[src/rtl/stage_m.sv]
// stage_m: MIPS memory stage -- data-memory access with store bypass, load extraction,
// alignment exceptions and the M/W pipeline register.
`ifndef STAGE_M_DEFS
`define STAGE_M_DEFS
`define TYPE_INSTR logic [5:0]
`define TYPE_IFUNC logic [3:0]
`define TYPE_EXC   logic [4:0]
`define TYPE_T     logic [1:0]
`define INSTR_NOP  6'd0
`define INSTR_LB   6'd1
`define INSTR_LBU  6'd2
`define INSTR_LH   6'd3
`define INSTR_LHU  6'd4
`define INSTR_LW   6'd5
`define INSTR_SB   6'd6
`define INSTR_SH   6'd7
`define INSTR_SW   6'd8
`define INSTR_ADDU 6'd9
`define I_NONE     4'd0
`define I_ALU      4'd1
`define I_MEM_R    4'd2
`define I_MEM_W    4'd3
`define EXC_ADEL   5'd4
`define EXC_ADES   5'd5
`endif

module stage_m (
    input  logic        clk,
    input  logic        reset,
    input  `TYPE_INSTR  instr_M,
    input  `TYPE_IFUNC  ifunc_M,
    input  logic [31:0] PC_M,
    input  logic        BD_M,
    input  `TYPE_EXC    exc_M,
    input  logic [4:0]  addrRt_M,
    input  logic [31:0] dataRt_M,
    input  logic [31:0] aluOut_M,
    input  logic        regWEn_M,
    input  logic [4:0]  regWAddr_M,
    input  logic [31:0] regWData_M,
    input  logic        regWValid_M,
    input  `TYPE_T      Tnew_M,
    output logic [31:0] dmAddr,
    output logic [3:0]  dmByteEn,
    output logic [31:0] dmWData,
    input  logic [31:0] dmRData,
    output `TYPE_EXC    exc,
    output `TYPE_INSTR  instr_W,
    output logic [31:0] PC_W,
    output logic        BD_W,
    output `TYPE_EXC    exc_W,
    output logic        regWEn_W,
    output logic [4:0]  regWAddr_W,
    output logic [31:0] regWData_W,
    output logic        regWValid_W,
    output `TYPE_T      Tnew_W,
    input  logic        stall,
    input  logic        clear
);
    logic [1:0]  offset;
    logic        isLoad, isStore, isWord, isHalf, misaligned, memRead;
    logic [31:0] storeData, loadData, nextWData;
    logic [7:0]  loadByte;
    logic [15:0] loadHalf;
    `TYPE_T      nextTnew;

    always_comb begin
        offset = aluOut_M[1:0];
        isLoad = instr_M inside {`INSTR_LB, `INSTR_LBU, `INSTR_LH, `INSTR_LHU, `INSTR_LW};
        isStore = instr_M inside {`INSTR_SB, `INSTR_SH, `INSTR_SW};
        isWord = instr_M inside {`INSTR_LW, `INSTR_SW};
        isHalf = instr_M inside {`INSTR_LH, `INSTR_LHU, `INSTR_SH};
        misaligned = (isWord && offset != 2'b00) || (isHalf && offset[0]);
        exc = exc_M != '0 ? exc_M :
              misaligned && isLoad ? `EXC_ADEL :
              misaligned && isStore ? `EXC_ADES : '0;
        // W is the only bypass source still pending at this point for the store data
        storeData = regWEn_W && regWAddr_W != 5'd0 && regWAddr_W == addrRt_M ? regWData_W : dataRt_M;
        dmAddr = {aluOut_M[31:2], 2'b00};
        dmByteEn = instr_M == `INSTR_SW ? 4'b1111 :
                   instr_M == `INSTR_SH ? (offset[1] ? 4'b1100 : 4'b0011) :
                   instr_M == `INSTR_SB ? 4'b0001 << offset : 4'b0000;
        if (exc != '0 || stall || clear)
            dmByteEn = 4'b0000;
        dmWData = instr_M == `INSTR_SH ? {2{storeData[15:0]}} :
                  instr_M == `INSTR_SB ? {4{storeData[7:0]}} : storeData;
        loadByte = dmRData[{offset, 3'b000} +: 8];
        loadHalf = offset[1] ? dmRData[31:16] : dmRData[15:0];
        loadData = instr_M == `INSTR_LB  ? {{24{loadByte[7]}}, loadByte} :
                   instr_M == `INSTR_LBU ? {24'd0, loadByte} :
                   instr_M == `INSTR_LH  ? {{16{loadHalf[15]}}, loadHalf} :
                   instr_M == `INSTR_LHU ? {16'd0, loadHalf} : dmRData;
        memRead = ifunc_M == `I_MEM_R;
        nextWData = memRead ? loadData : regWData_M;
        nextTnew = Tnew_M != '0 ? Tnew_M - 2'd1 : '0;
    end

    always_ff @(posedge clk) begin
        if (reset) begin
            instr_W     <= '0;
            PC_W        <= '0;
            BD_W        <= 1'b0;
            exc_W       <= '0;
            regWEn_W    <= 1'b0;
            regWAddr_W  <= '0;
            regWData_W  <= '0;
            regWValid_W <= 1'b0;
            Tnew_W      <= '0;
        end else if (!stall) begin
            instr_W     <= clear ? '0 : instr_M;
            PC_W        <= clear ? '0 : PC_M;
            BD_W        <= clear ? 1'b0 : BD_M;
            exc_W       <= clear ? '0 : exc;
            regWEn_W    <= clear ? 1'b0 : regWEn_M && exc == '0;
            regWAddr_W  <= clear ? '0 : regWAddr_M;
            regWData_W  <= clear ? '0 : nextWData;
            regWValid_W <= clear ? 1'b0 : regWValid_M || memRead;
            Tnew_W      <= clear ? '0 : nextTnew;
        end
    end
endmodule

[config.mk]
export PLATFORM = asap7
export DESIGN_NAME = stage_m
export DESIGN_NICKNAME = d
export VERILOG_FILES = /design/src/rtl/stage_m.sv
export SDC_FILE = /design/constraint.sdc
export NUM_CORES = 1
export LEC_CHECK = 0
export ABC_AREA = 1
export BUFFER_PORTS_ARGS = -buffer_cell BUFx3_ASAP7_75t_R
export CAP_MARGIN = 15
export CORE_ASPECT_RATIO = 1.1
export CORE_UTILIZATION = 45
export CORNER = TC
export CTS_CLUSTER_SIZE = 12
export DETAILED_ROUTE_END_ITERATION = 10
export PLACE_DENSITY = 0.75
export SYNTH_ARGS = -nofsm -noshare
export SYNTH_HDL_FRONTEND = slang
export SYNTH_SLANG_ARGS = --single-unit
[constraint.sdc]
# times in ps, capacitances in fF
create_clock -name clk -period 460 [get_ports clk]
set_clock_uncertainty 15 [all_clocks]
set_input_delay 92 -clock clk [delete_from_list [all_inputs] [get_ports clk]]
set_output_delay 92 -clock clk [all_outputs]
set_load 3 [all_outputs]
==> impl_results.md, run 1 <==
- H-tree depth: 3
- Setup WS post-layout: -10.92 ps
- # IOs: between 300 and 400
- Wl on M2: about 910 µm
- Port bufs: between 200 and 300
- Synth-to-Final Area Change: 31.06%
- Non-Filler Instances: between 1k and 1.5k
- WL final: approximately 2.7 mm
- Max_cap viols: 0
- DR WL M4: 333 µm
- Xor/xnor share of the synthesized area: 0.005298
- Worst-Skew Late Latency: 66 ps
- Synth Warn #: 1
- Die Ht: roughly 17 µm
- Vias: 8141
- DP Cell Count: about 1.2k
- Die Wd: approximately 16 µm
- TritonCTS clock tree: done
- Hold crit path type: input pin to flop
- Filler Cells Inserted: 1118
- Crit-path max FO: 15
- WL/cell: roughly 2.2 µm
- Total CTS buffers: 9
- Iteration-0 DRC count of the detailed router: 78
- Routed Antenna Nets: 0
- CP dominant cell by count: AOI21x1
- Failing checks: setup timing
- Grt ovf: 0
- Worst vdd ir: 2.159 mV
- DR DRC count: 0
- Clock Sinks: between 80 and 90
- #FFs+latches synth: 85
- Diode count: 0
- Clock Tree Buf Depth: 2
- Largest net degree at the start of global routing: 86
- Vias in the first global route: between 7k and 8k
- Largest family of logic cells by synthesized area: compound AO/OA/AOI/OAI gates
- CP max stage delay: 67 ps
- Mapped Area: 93.56 µm²
- Ys async rst share: 0
- Required time of the worst setup path: roughly 350 ps
- Worst-path clk slew: approximately 28 ps
- Compound-Gate Fraction of Synth Area: 0.3282
- Starting Density: 0.4593
- Post-DP HPWL: approximately 2.2 mm
- Slew HR: 0.1011
- Total power: 0.5510 mW
- Core Area: 203.7 µm²
- RSZ-0062 raised after global routing: yes
- First-pass GRT wire length: 4.036 mm
- Most used DFF post-synth: DFFHQNx1
- Leakage: 122.1 nW
- Pins Over Slew Limit: 0
- Final worst path period need: roughly 470 ps
- Yosys cell types: 32
- Adder-Cell Fraction of Synth Area: 0
- Die area: roughly 270 µm²
- Routed wl M3: about 1.2 mm
- Syn Inst Count: between 800 and 900
- Routed vias/inst: roughly 6.7
- Critical path type: flop to output port
- Status: finished, violations left
- Simple-gate portion of the synthesized area: 0.2657
- Power Dens Cells: ~4500 nW/µm²
- Layout cell share with drive strength beyond 1: 0.4474
- CP cell instances: XOR2x1, AND3x1, OAI21x1, NOR2x2, BUFx12f, NOR2x2, AOI21x1, AOI21x1, AOI21x1, BUFx3
- Final hold viol count: 0
- CTS root buffer: BUFx4
- GR Util All Layers: 0.1185
- Placer's final routability congestion estimate: 0.6103
- First-pass DRT Iterations: 4
- Register area share after synthesis: 0.2649
- Fmax: 2123 MHz
- Startpoint Class: flop
- Row count: 55
- WP data arrival: roughly 360 ps
- Nets@finish: 1292
- Hold_ws: approximately 34 ps
- CP max stage cell: DFFHQNx1
- Mean Syn Cell Area: approximately 0.11 µm²
- Setup violations, final: 24
- Final Cycle Share: 1.024
- CP Capture Type: output port
- Slew @ Worst Pin: 287.7 ps
==> layout make-up <==
type	instances	area [µm²]	share of cell area
Multi-Input combinational cell	550	57.23	0.4667
Timing Repair Buffer	325	29.44	0.2401
Sequential cell	85	24.79	0.2021
Inverter	125	5.657	0.04614
Tap cell	110	3.208	0.02616
Clock buffer	11	1.560	0.01272
Clock inverter	4	0.6561	0.005351
Tie cell	2	0.08748	0.0007134
==> synth_stat cells, types with 8 or more instances <==
cell type,number,area share
AOI21x1,61,0.076
BUFx2,82,0.064
AND2x2,93,0.087
INVx1,116,0.054
OAI21x1,66,0.082
OR4x1,9,0.0098
NOR2x1,34,0.032
DFFHQNx1,85,0.26
AND3x1,33,0.031
OA21x2,27,0.029
AO21x1,64,0.060
AO22x1,47,0.066
INVx2,8,0.0050
NAND2x1,86,0.080
==> worst max-delay path, delay by kind of cell, from the launching register on <==
kind	cells	cell delay, ps
xor+xnor	1	26
flops	1	67
buf+inv	2	53
simple gates	3	71
compound gates	4	72
==> sequential cells by signal, summed over array words and instances (netlist names) <==
register / flops
Tnew_W: 2
regWAddr_W: 5
exc_W: 5
regWData_W: 32
PC_W: 32
BD_W: 1
regWEn_W: 1
instr_W: 6
regWValid_W: 1
==> per-stage QoR <==
| step | TNS (ps) | utilization | cell area [µm²] | setup slack [ps] |
|---|---|---|---|---|
| 4_1_cts | -192.3 | 0.5961 | 121.4 | -13.17 |
| 3_3_place_gp | 0 | 0.5745 | 117.0 | 15.16 |
| 2_1_floorplan | 0 | - | 93.60 | 57.67 |
| 3_5_place_dp | 0 | 0.5745 | 117.0 | 10.91 |
| 5_1_grt | -604.3 | 0.6020 | 122.6 | -27.96 |
| 6_report | -156.8 | 0.6020 | 122.6 | -10.92 |
==> repair_timing <==
action                                 CTS  global route
endpoints found under the hold margin    0             0
setup buffers                            9             6
resized for setup                       22            15
pin swaps                                3             2
gates cloned                             3             0
hold buffers                             0             0
setup endpoints to repair               25            28
==> power breakdown <==
group	internal, mW	switching (mW)	total, mW
clock network	0.0720	0.0827	0.155
logic	0.0838	0.0818	0.166
registers	0.227	0.00299	0.230
total	0.383	0.168	0.551
==> cells in the final DEF (no fill, tap or decap), types with 2 or more instances in the layout <==
master,instances
AND2x2,85
AND2x4,8
AND3x1,32
AO21x1,64
AO22x1,47
AO32x1,2
AOI211x1,4
AOI21x1,61
BUFx3,308
BUFx4,9
BUFx6f,14
DFFHQNx1,85
INVx1,115
INVx2,7
INVx3,4
INVx6,2
NAND2x1,84
NAND2x2,2
NAND3x1,6
NOR2x1,26
NOR2x2,12
NOR3x1,2
OA21x2,27
OAI21x1,66
OR2x2,5
OR4x1,9
TIELOx1,2
==> routing by layer <==
| layer | track usage | vias up | part of all wire |
|---|---|---|---|
| M4 | 0.05423 | 244 | 0.12 |
| M2 | 0.2402 | 4103 | 0.34 |
| M1 | - | 3225 | - |
| M7 | 0 | - | 0 |
| M6 | 0.001177 | 0 | 0.00037 |
| M5 | 0.06461 | 16 | 0.085 |
| M3 | 0.2249 | 553 | 0.45 |
==> cells by family after synthesis <==
family | after synthesis
compound gates | 274
simple gates | 273
buf+inv | 217
flops | 85
xor+xnor | 3
other cells | 1
==> worst paths after layout <==
kind,start,endpoint,slack [ps],cells past startpoint
max,regWAddr_W[3]$_SDFFE_PP0N_,dmWData[29],-11,10
min,regWEn_M,regWEn_W$_SDFFE_PP0N_,34,3
max reg2reg,regWAddr_W[3]$_SDFFE_PP0N_,regWAddr_W[3]$_SDFFE_PP0N_,274,5
min reg2reg,exc_W[2]$_SDFFE_PP0N_,exc_W[2]$_SDFFE_PP0N_,52,3
(Power assumes the default switching activity.)
==> run 2: changes to the inputs <==
--- a/config.mk
+++ b/config.mk
@@ -14,6 +14,7 @@
 export CTS_CLUSTER_SIZE = 12
 export DETAILED_ROUTE_END_ITERATION = 10
 export PLACE_DENSITY = 0.75
+export SKIP_LAST_GASP = 1
 export SYNTH_ARGS = -nofsm -noshare
 export SYNTH_HDL_FRONTEND = slang
 export SYNTH_SLANG_ARGS = --single-unit
==> run 2 against run 1 <==
The run still ends with setup timing unresolved. Register-to-register slack about the same. Utilization decreased by 0.086 points. Hold slack about the same. Highest routed layer unchanged.
==> impl_results.md, run 2 (synthesis results as in run 1) <==
- Status: finished, violations left
- Failing checks: setup timing
- Power Dens Cells: about 4500 nW/µm²
- Slew @ Worst Pin: 294.3 ps
- Vias: roughly 8.1k
- Die Wd: about 16 µm
- Clock Sinks: between 80 and 90
- Setup WS post-layout: -10.96 ps
- Hold Buf Count CTS: 0
- Fmax: 2123 MHz
- Placer's final routability congestion estimate: 0.6103
- Critical path type: flop to output port
- First-pass DRT Iterations: 4
- Worst hold path depth: 3
- CP max stage cell: DFFHQNx1
- Row count: between 50 and 60
- DR DRC count: 0
- Routed Antenna Nets: 0
- Diode count: 0
- CP max stage delay: 67 ps
- # IOs: about 350
- Post-DP HPWL: between 2 and 2.5 mm
- Max_cap viols: 0
- Register area: 24.79 µm²
- Final hold viol count: 0
- Largest net degree at the start of global routing: 86
- Worst-path clk slew: roughly 28 ps
- Vias in the first global route: a little under 8k
- Core Area: just over 200 µm²
- Crit-path max FO: 15
- Startpoint Class: flop
- Commonest cells after routing, fill and taps aside: 310 x BUFx3, 115 x INVx1, 85 x DFFHQNx1, 85 x AND2x2, 84 x NAND2x1
- Nets@finish: approximately 1.3k
- Routed vias/inst: approximately 6.7
- Critical path depth in cells: 10
- Setup violations, final: 25
- Total CTS buffers: 9
- Required time of the worst setup path: 353 ps
- RSZ-0062 raised after global routing: yes
- WL final: roughly 2.7 mm
- Total negative slack: -162.2 ps
- Port bufs: 289
- Leakage: about 120 nW
- Final Cycle Share: 1.024
- Die area: between 200 and 300 µm²
- Area occupied by multi-input gates: 57.17 µm²
- Worst-Skew Late Latency: between 60 and 70 ps
- Pins Over Slew Limit: 0
- Filler Cells Inserted: between 1k and 1.5k
- WL/cell: about 2.2 µm
- Starting Density: 0.4593
- Die Ht: 17.12 µm
- TritonCTS clock tree: done
- WP data arrival: between 300 and 400 ps
- Worst R2R Path Depth: 5
- DP Cell Count: around 1.2k
- CP Buf/Inv Count: 2
- Total power: approximately 0.55 mW
- Clock Tree Buf Depth: 2
- Non-Filler Instances: around 1.2k
- First-pass GRT wire length: between 4 and 5 mm
- Delay-heaviest family, CP: compound AO/OA/AOI/OAI gates
- Commonest non-fill, non-tap cell in the layout: BUFx3
- Slew HR: 0.08045
- Grt ovf: 0
- Biggest regs: PC_W (32), regWData_W (32), instr_W (6)
- GR Util All Layers: 0.1185
- CP Capture Type: output port
- Worst vdd ir: 2.159 mV
- CP cell instances: XOR2x1, AND3x1, OAI21x1, NOR2x2, BUFx12f, NOR2x2, AOI21x1, AOI21x1, AOI21x1, BUFx3
- Iteration-0 DRC count of the detailed router: 80
- CTS root buffer: BUFx4
- H-tree depth: 3
- CP dominant cell by count: AOI21x1
- Hold crit path type: input pin to flop
- Layout cell share with drive strength beyond 1: 0.4465
- Final worst path period need: about 470 ps
- Synth-to-Final Area Change: 30.87%
-- run 2: cell types whose count changed in the layout (fill, tap and decap cells not counted) --
cell	change
BUFx6f	-2
NOR2x1	+1
NOR2x2	-1
BUFx3	+2
-- run 2: power breakdown --
part	total (mW)	switching (mW)	internal (mW)	leakage (nW)
clock	0.155	0.0828	0.0720	2.66
sequential	0.230	0.00299	0.227	18.9
combinational	0.165	0.0817	0.0835	100
total	0.551	0.167	0.383	122
-- run 2: area by class of cell --
type / count / area share
Clock inverter: 4 / 0.005358
Tie cell: 2 / 0.0007145
Tap cell: 110 / 0.02620
Multi-Input combinational cell: 550 / 0.4669
Inverter: 125 / 0.04620
Timing Repair Buffer: 325 / 0.2395
Clock buffer: 11 / 0.01274
Sequential cell: 85 / 0.2024
-- run 2: final timing paths --
kind,from,endpoint,slack (ps)
worst max-delay path,regWAddr_W[3]$_SDFFE_PP0N_,dmWData[29],-11
worst min-delay path,regWEn_M,regWEn_W$_SDFFE_PP0N_,34
worst max register to register,regWAddr_W[3]$_SDFFE_PP0N_,regWAddr_W[3]$_SDFFE_PP0N_,274
worst min register to register,exc_W[2]$_SDFFE_PP0N_,exc_W[2]$_SDFFE_PP0N_,52
-- run 2: worst reg2reg max path, stage delays in order (launching register included) --
cell      delay (ps)
DFFHQNx1          66
BUFx3             26
BUFx3             17
INVx1             10
AO22x1            24
AND2x2            21
-- run 2: per-stage QoR --
stage / cell area (µm²) / setup slack, ps / hold WS, ps / util
after floorplan: 93.60 / 57.67 / 59.73 / -
after global placement: 117.0 / 15.16 / 51.39 / 0.5745
after detailed placement: 117.0 / 10.91 / 52.55 / 0.5745
after CTS: 121.4 / -13.17 / 32.23 / 0.5960
after global routing: 122.4 / -27.96 / 30.76 / 0.6011
final: 122.4 / -10.96 / 33.59 / 0.6011
-- run 2: routing by layer --
metal	vias to the layer above	global-route usage	wire length (µm)
M7	-	0	0
M6	0	0.001177	1
M5	16	0.06461	226
M4	240	0.05423	344
M3	568	0.2249	1200
M2	4061	0.2401	896
M1	3225	-	-
-- run 2: what timing repair did --
action | 4_1_cts | 5_1_grt
setup buffers | 9 | 6
resized for setup | 21 | 12
pin swaps | 3 | 2
endpoints found under the setup margin | 25 | 28
cloned | 3 | 0
==> run 3: changes to the inputs <==
==> constraint.sdc (replaced) <==
# times in ps, capacitances in fF
create_clock -name clk -period 450 [get_ports clk]
set_clock_uncertainty 15 [all_clocks]
set_input_delay 90 -clock clk [delete_from_list [all_inputs] [get_ports clk]]
set_output_delay 90 -clock clk [all_outputs]
set_load 3 [all_outputs]
==> run 3 against run 2 <==
Global-route usage up 0.17 points. Highest routed layer unchanged. Count of clock-buffer cells in the layout did not move. The run still ends with setup timing unresolved. Critical path type unchanged. Largest power group unchanged. Cell area grew 0.81%. Sequential cell count unchanged. First-iteration DRC count rose by 88%. Combinational power rose by 3%. Worst setup slack worse by 12 ps. Sequential share of layout area is 0.16 points lower. Utilization rose by 0.49 points. Via count up 1.8%.
==> impl_results.md, run 3 (synthesis results as in run 1) <==
- Status: finished, violations left
- Failing checks: setup timing
- RSZ-0062 raised after global routing: yes
- Port bufs: between 200 and 300
- Synth-to-Final Area Change: 31.93%
- Final Cycle Share: 1.051
- Routed wl M3: about 1.2 mm
- Startpoint Class: flop
- Largest net degree at the start of global routing: 86
- Die Wd: approximately 16 µm
- WL final: around 2.7 mm
- Nets@finish: around 1.3k
- Worst vdd ir: 1.831 mV
- Die area: roughly 270 µm²
- Pre-CTS setup slack: around 10 ps
- Wl on M2: approximately 920 µm
- WL/cell: between 2 and 2.5 µm
- Leakage: approximately 120 nW
- Commonest cells after routing, fill and taps aside: 312 x BUFx3, 113 x INVx1, 85 x DFFHQNx1
- Setup violations, final: 27
- Hold_ws: between 20 and 30 ps
- Post-placement cell area: between 100 and 150 µm²
- Reg2reg setup slack: 284 ps
- DR DRC count: 0
- DR WL M4: between 300 and 400 µm
- Post-DP HPWL: 2.140 mm
- Final hold viol count: 0
- TritonCTS clock tree: done
- Routed vias/inst: 6.786
- Commonest non-fill, non-tap cell in the layout: BUFx3
- Placer's final routability congestion estimate: around 0.6
- Layout cell share with drive strength beyond 1: 0.4530
- WP data arrival: around 370 ps
- Clock Sinks: 85
- Worst-Skew Late Latency: slightly below 70 ps
- Total power: 0.5669 mW
- Vias in the first global route: 7691
- First-pass DRT Iterations: 4
- Iteration-0 DRC count of the detailed router: 150
- Row count: 55
- Total CTS buffers: 9
- Top Layer Used: M6
- Utilization after layout: 0.6060
- Crit-path max FO: 6
- CTS root buffer: BUFx4
- Required time of the worst setup path: roughly 350 ps
- Non-Filler Instances: roughly 1.2k
- Setup WS post-layout: -22.94 ps
- H-tree depth: 3
- Hold crit path type: input pin to flop
- CP Capture Type: output port
- Slew @ Worst Pin: around 280 ps
- # IOs: approximately 350
- Grt ovf: 0
- DP Cell Count: between 1k and 1.5k
- Diode count: 0
- Vias: around 8.3k
- Routed Antenna Nets: 0
- Die Ht: around 17 µm
- Slew HR: 0.1188
- Max_cap viols: 0
- Final worst path period need: between 400 and 500 ps
- Total negative slack: -441.0 ps
- Starting Density: 0.4593
- Pins Over Slew Limit: 0
- Worst-path clk slew: roughly 32 ps
- Power Dens Cells: between 4000 and 5000 nW/µm²
- Biggest regs: PC_W (32), regWData_W (32), instr_W (6)
- Core Area: about 200 µm²
- Fmax: between 2000 and 2500 MHz
- First-pass GRT wire length: 4.077 mm
- Clock Tree Buf Depth: 2
- Critical path type: flop to output port
- Fin area: roughly 120 µm²
- GR Util All Layers: 0.1202
## run 3: layout make-up
| cell class | count | area [µm²] |
|---|---|---|
| timing repair buffer | 328 | 29.71 |
| sequential | 85 | 24.79 |
| inverter | 125 | 5.686 |
| fill | 1175 | 80.25 |
| clock inverter | 5 | 0.9623 |
| tap | 110 | 3.208 |
| multi-input combinational | 550 | 57.52 |
| tie | 2 | 0.08748 |
| clock buffer | 11 | 1.473 |
## run 3: routing by layer
layer	up-vias	global-route usage
M2	4180	0.2545
M4	236	0.05320
M7	-	0
M3	591	0.2230
M6	0	0.001177
M1	3231	-
M5	14	0.06208
## run 3: worst max-delay path, stage by stage, from the launching register on
cell and delay (ps):
DFFHQNx1 66, INVx3 13, AND2x4 20, OAI21x1 12
NOR2x1 14, INVx2 13, NOR2x2 24, BUFx6f 31
BUFx6f 19, AND2x4 17, AO21x1 23, AO21x1 22
BUFx3 21
## run 3: final timing paths
| kind | startpoint | end | cells after the start |
|---|---|---|---|
| hold / removal | regWEn_M | regWEn_W$_SDFFE_PP0N_ | 3 |
| hold reg to reg | exc_W[2]$_SDFFE_PP0N_ | exc_W[2]$_SDFFE_PP0N_ | 3 |
| setup / recovery | regWAddr_W[1]$_SDFFE_PP0N_ | dmWData[20] | 12 |
| setup reg to reg | regWAddr_W[1]$_SDFFE_PP0N_ | regWAddr_W[1]$_SDFFE_PP0N_ | 4 |
## run 3: what timing repair did
action                                  4_1_cts  5_1_grt
hold buffers                                  0        0
setup buffers                                13        3
endpoints found under the hold margin         0        0
pin swaps                                     8        4
cloned                                        2        1
resized for setup                            25       22
endpoints found under the setup margin       25       32
## run 3: where the power goes
group / total [mW] / internal, mW / leakage [nW] / switching (mW)
Sequential: 0.235 / 0.232 / 18.9 / 0.00303
Combinational: 0.170 / 0.0863 / 102 / 0.0840
Clock: 0.161 / 0.0699 / 2.62 / 0.0910
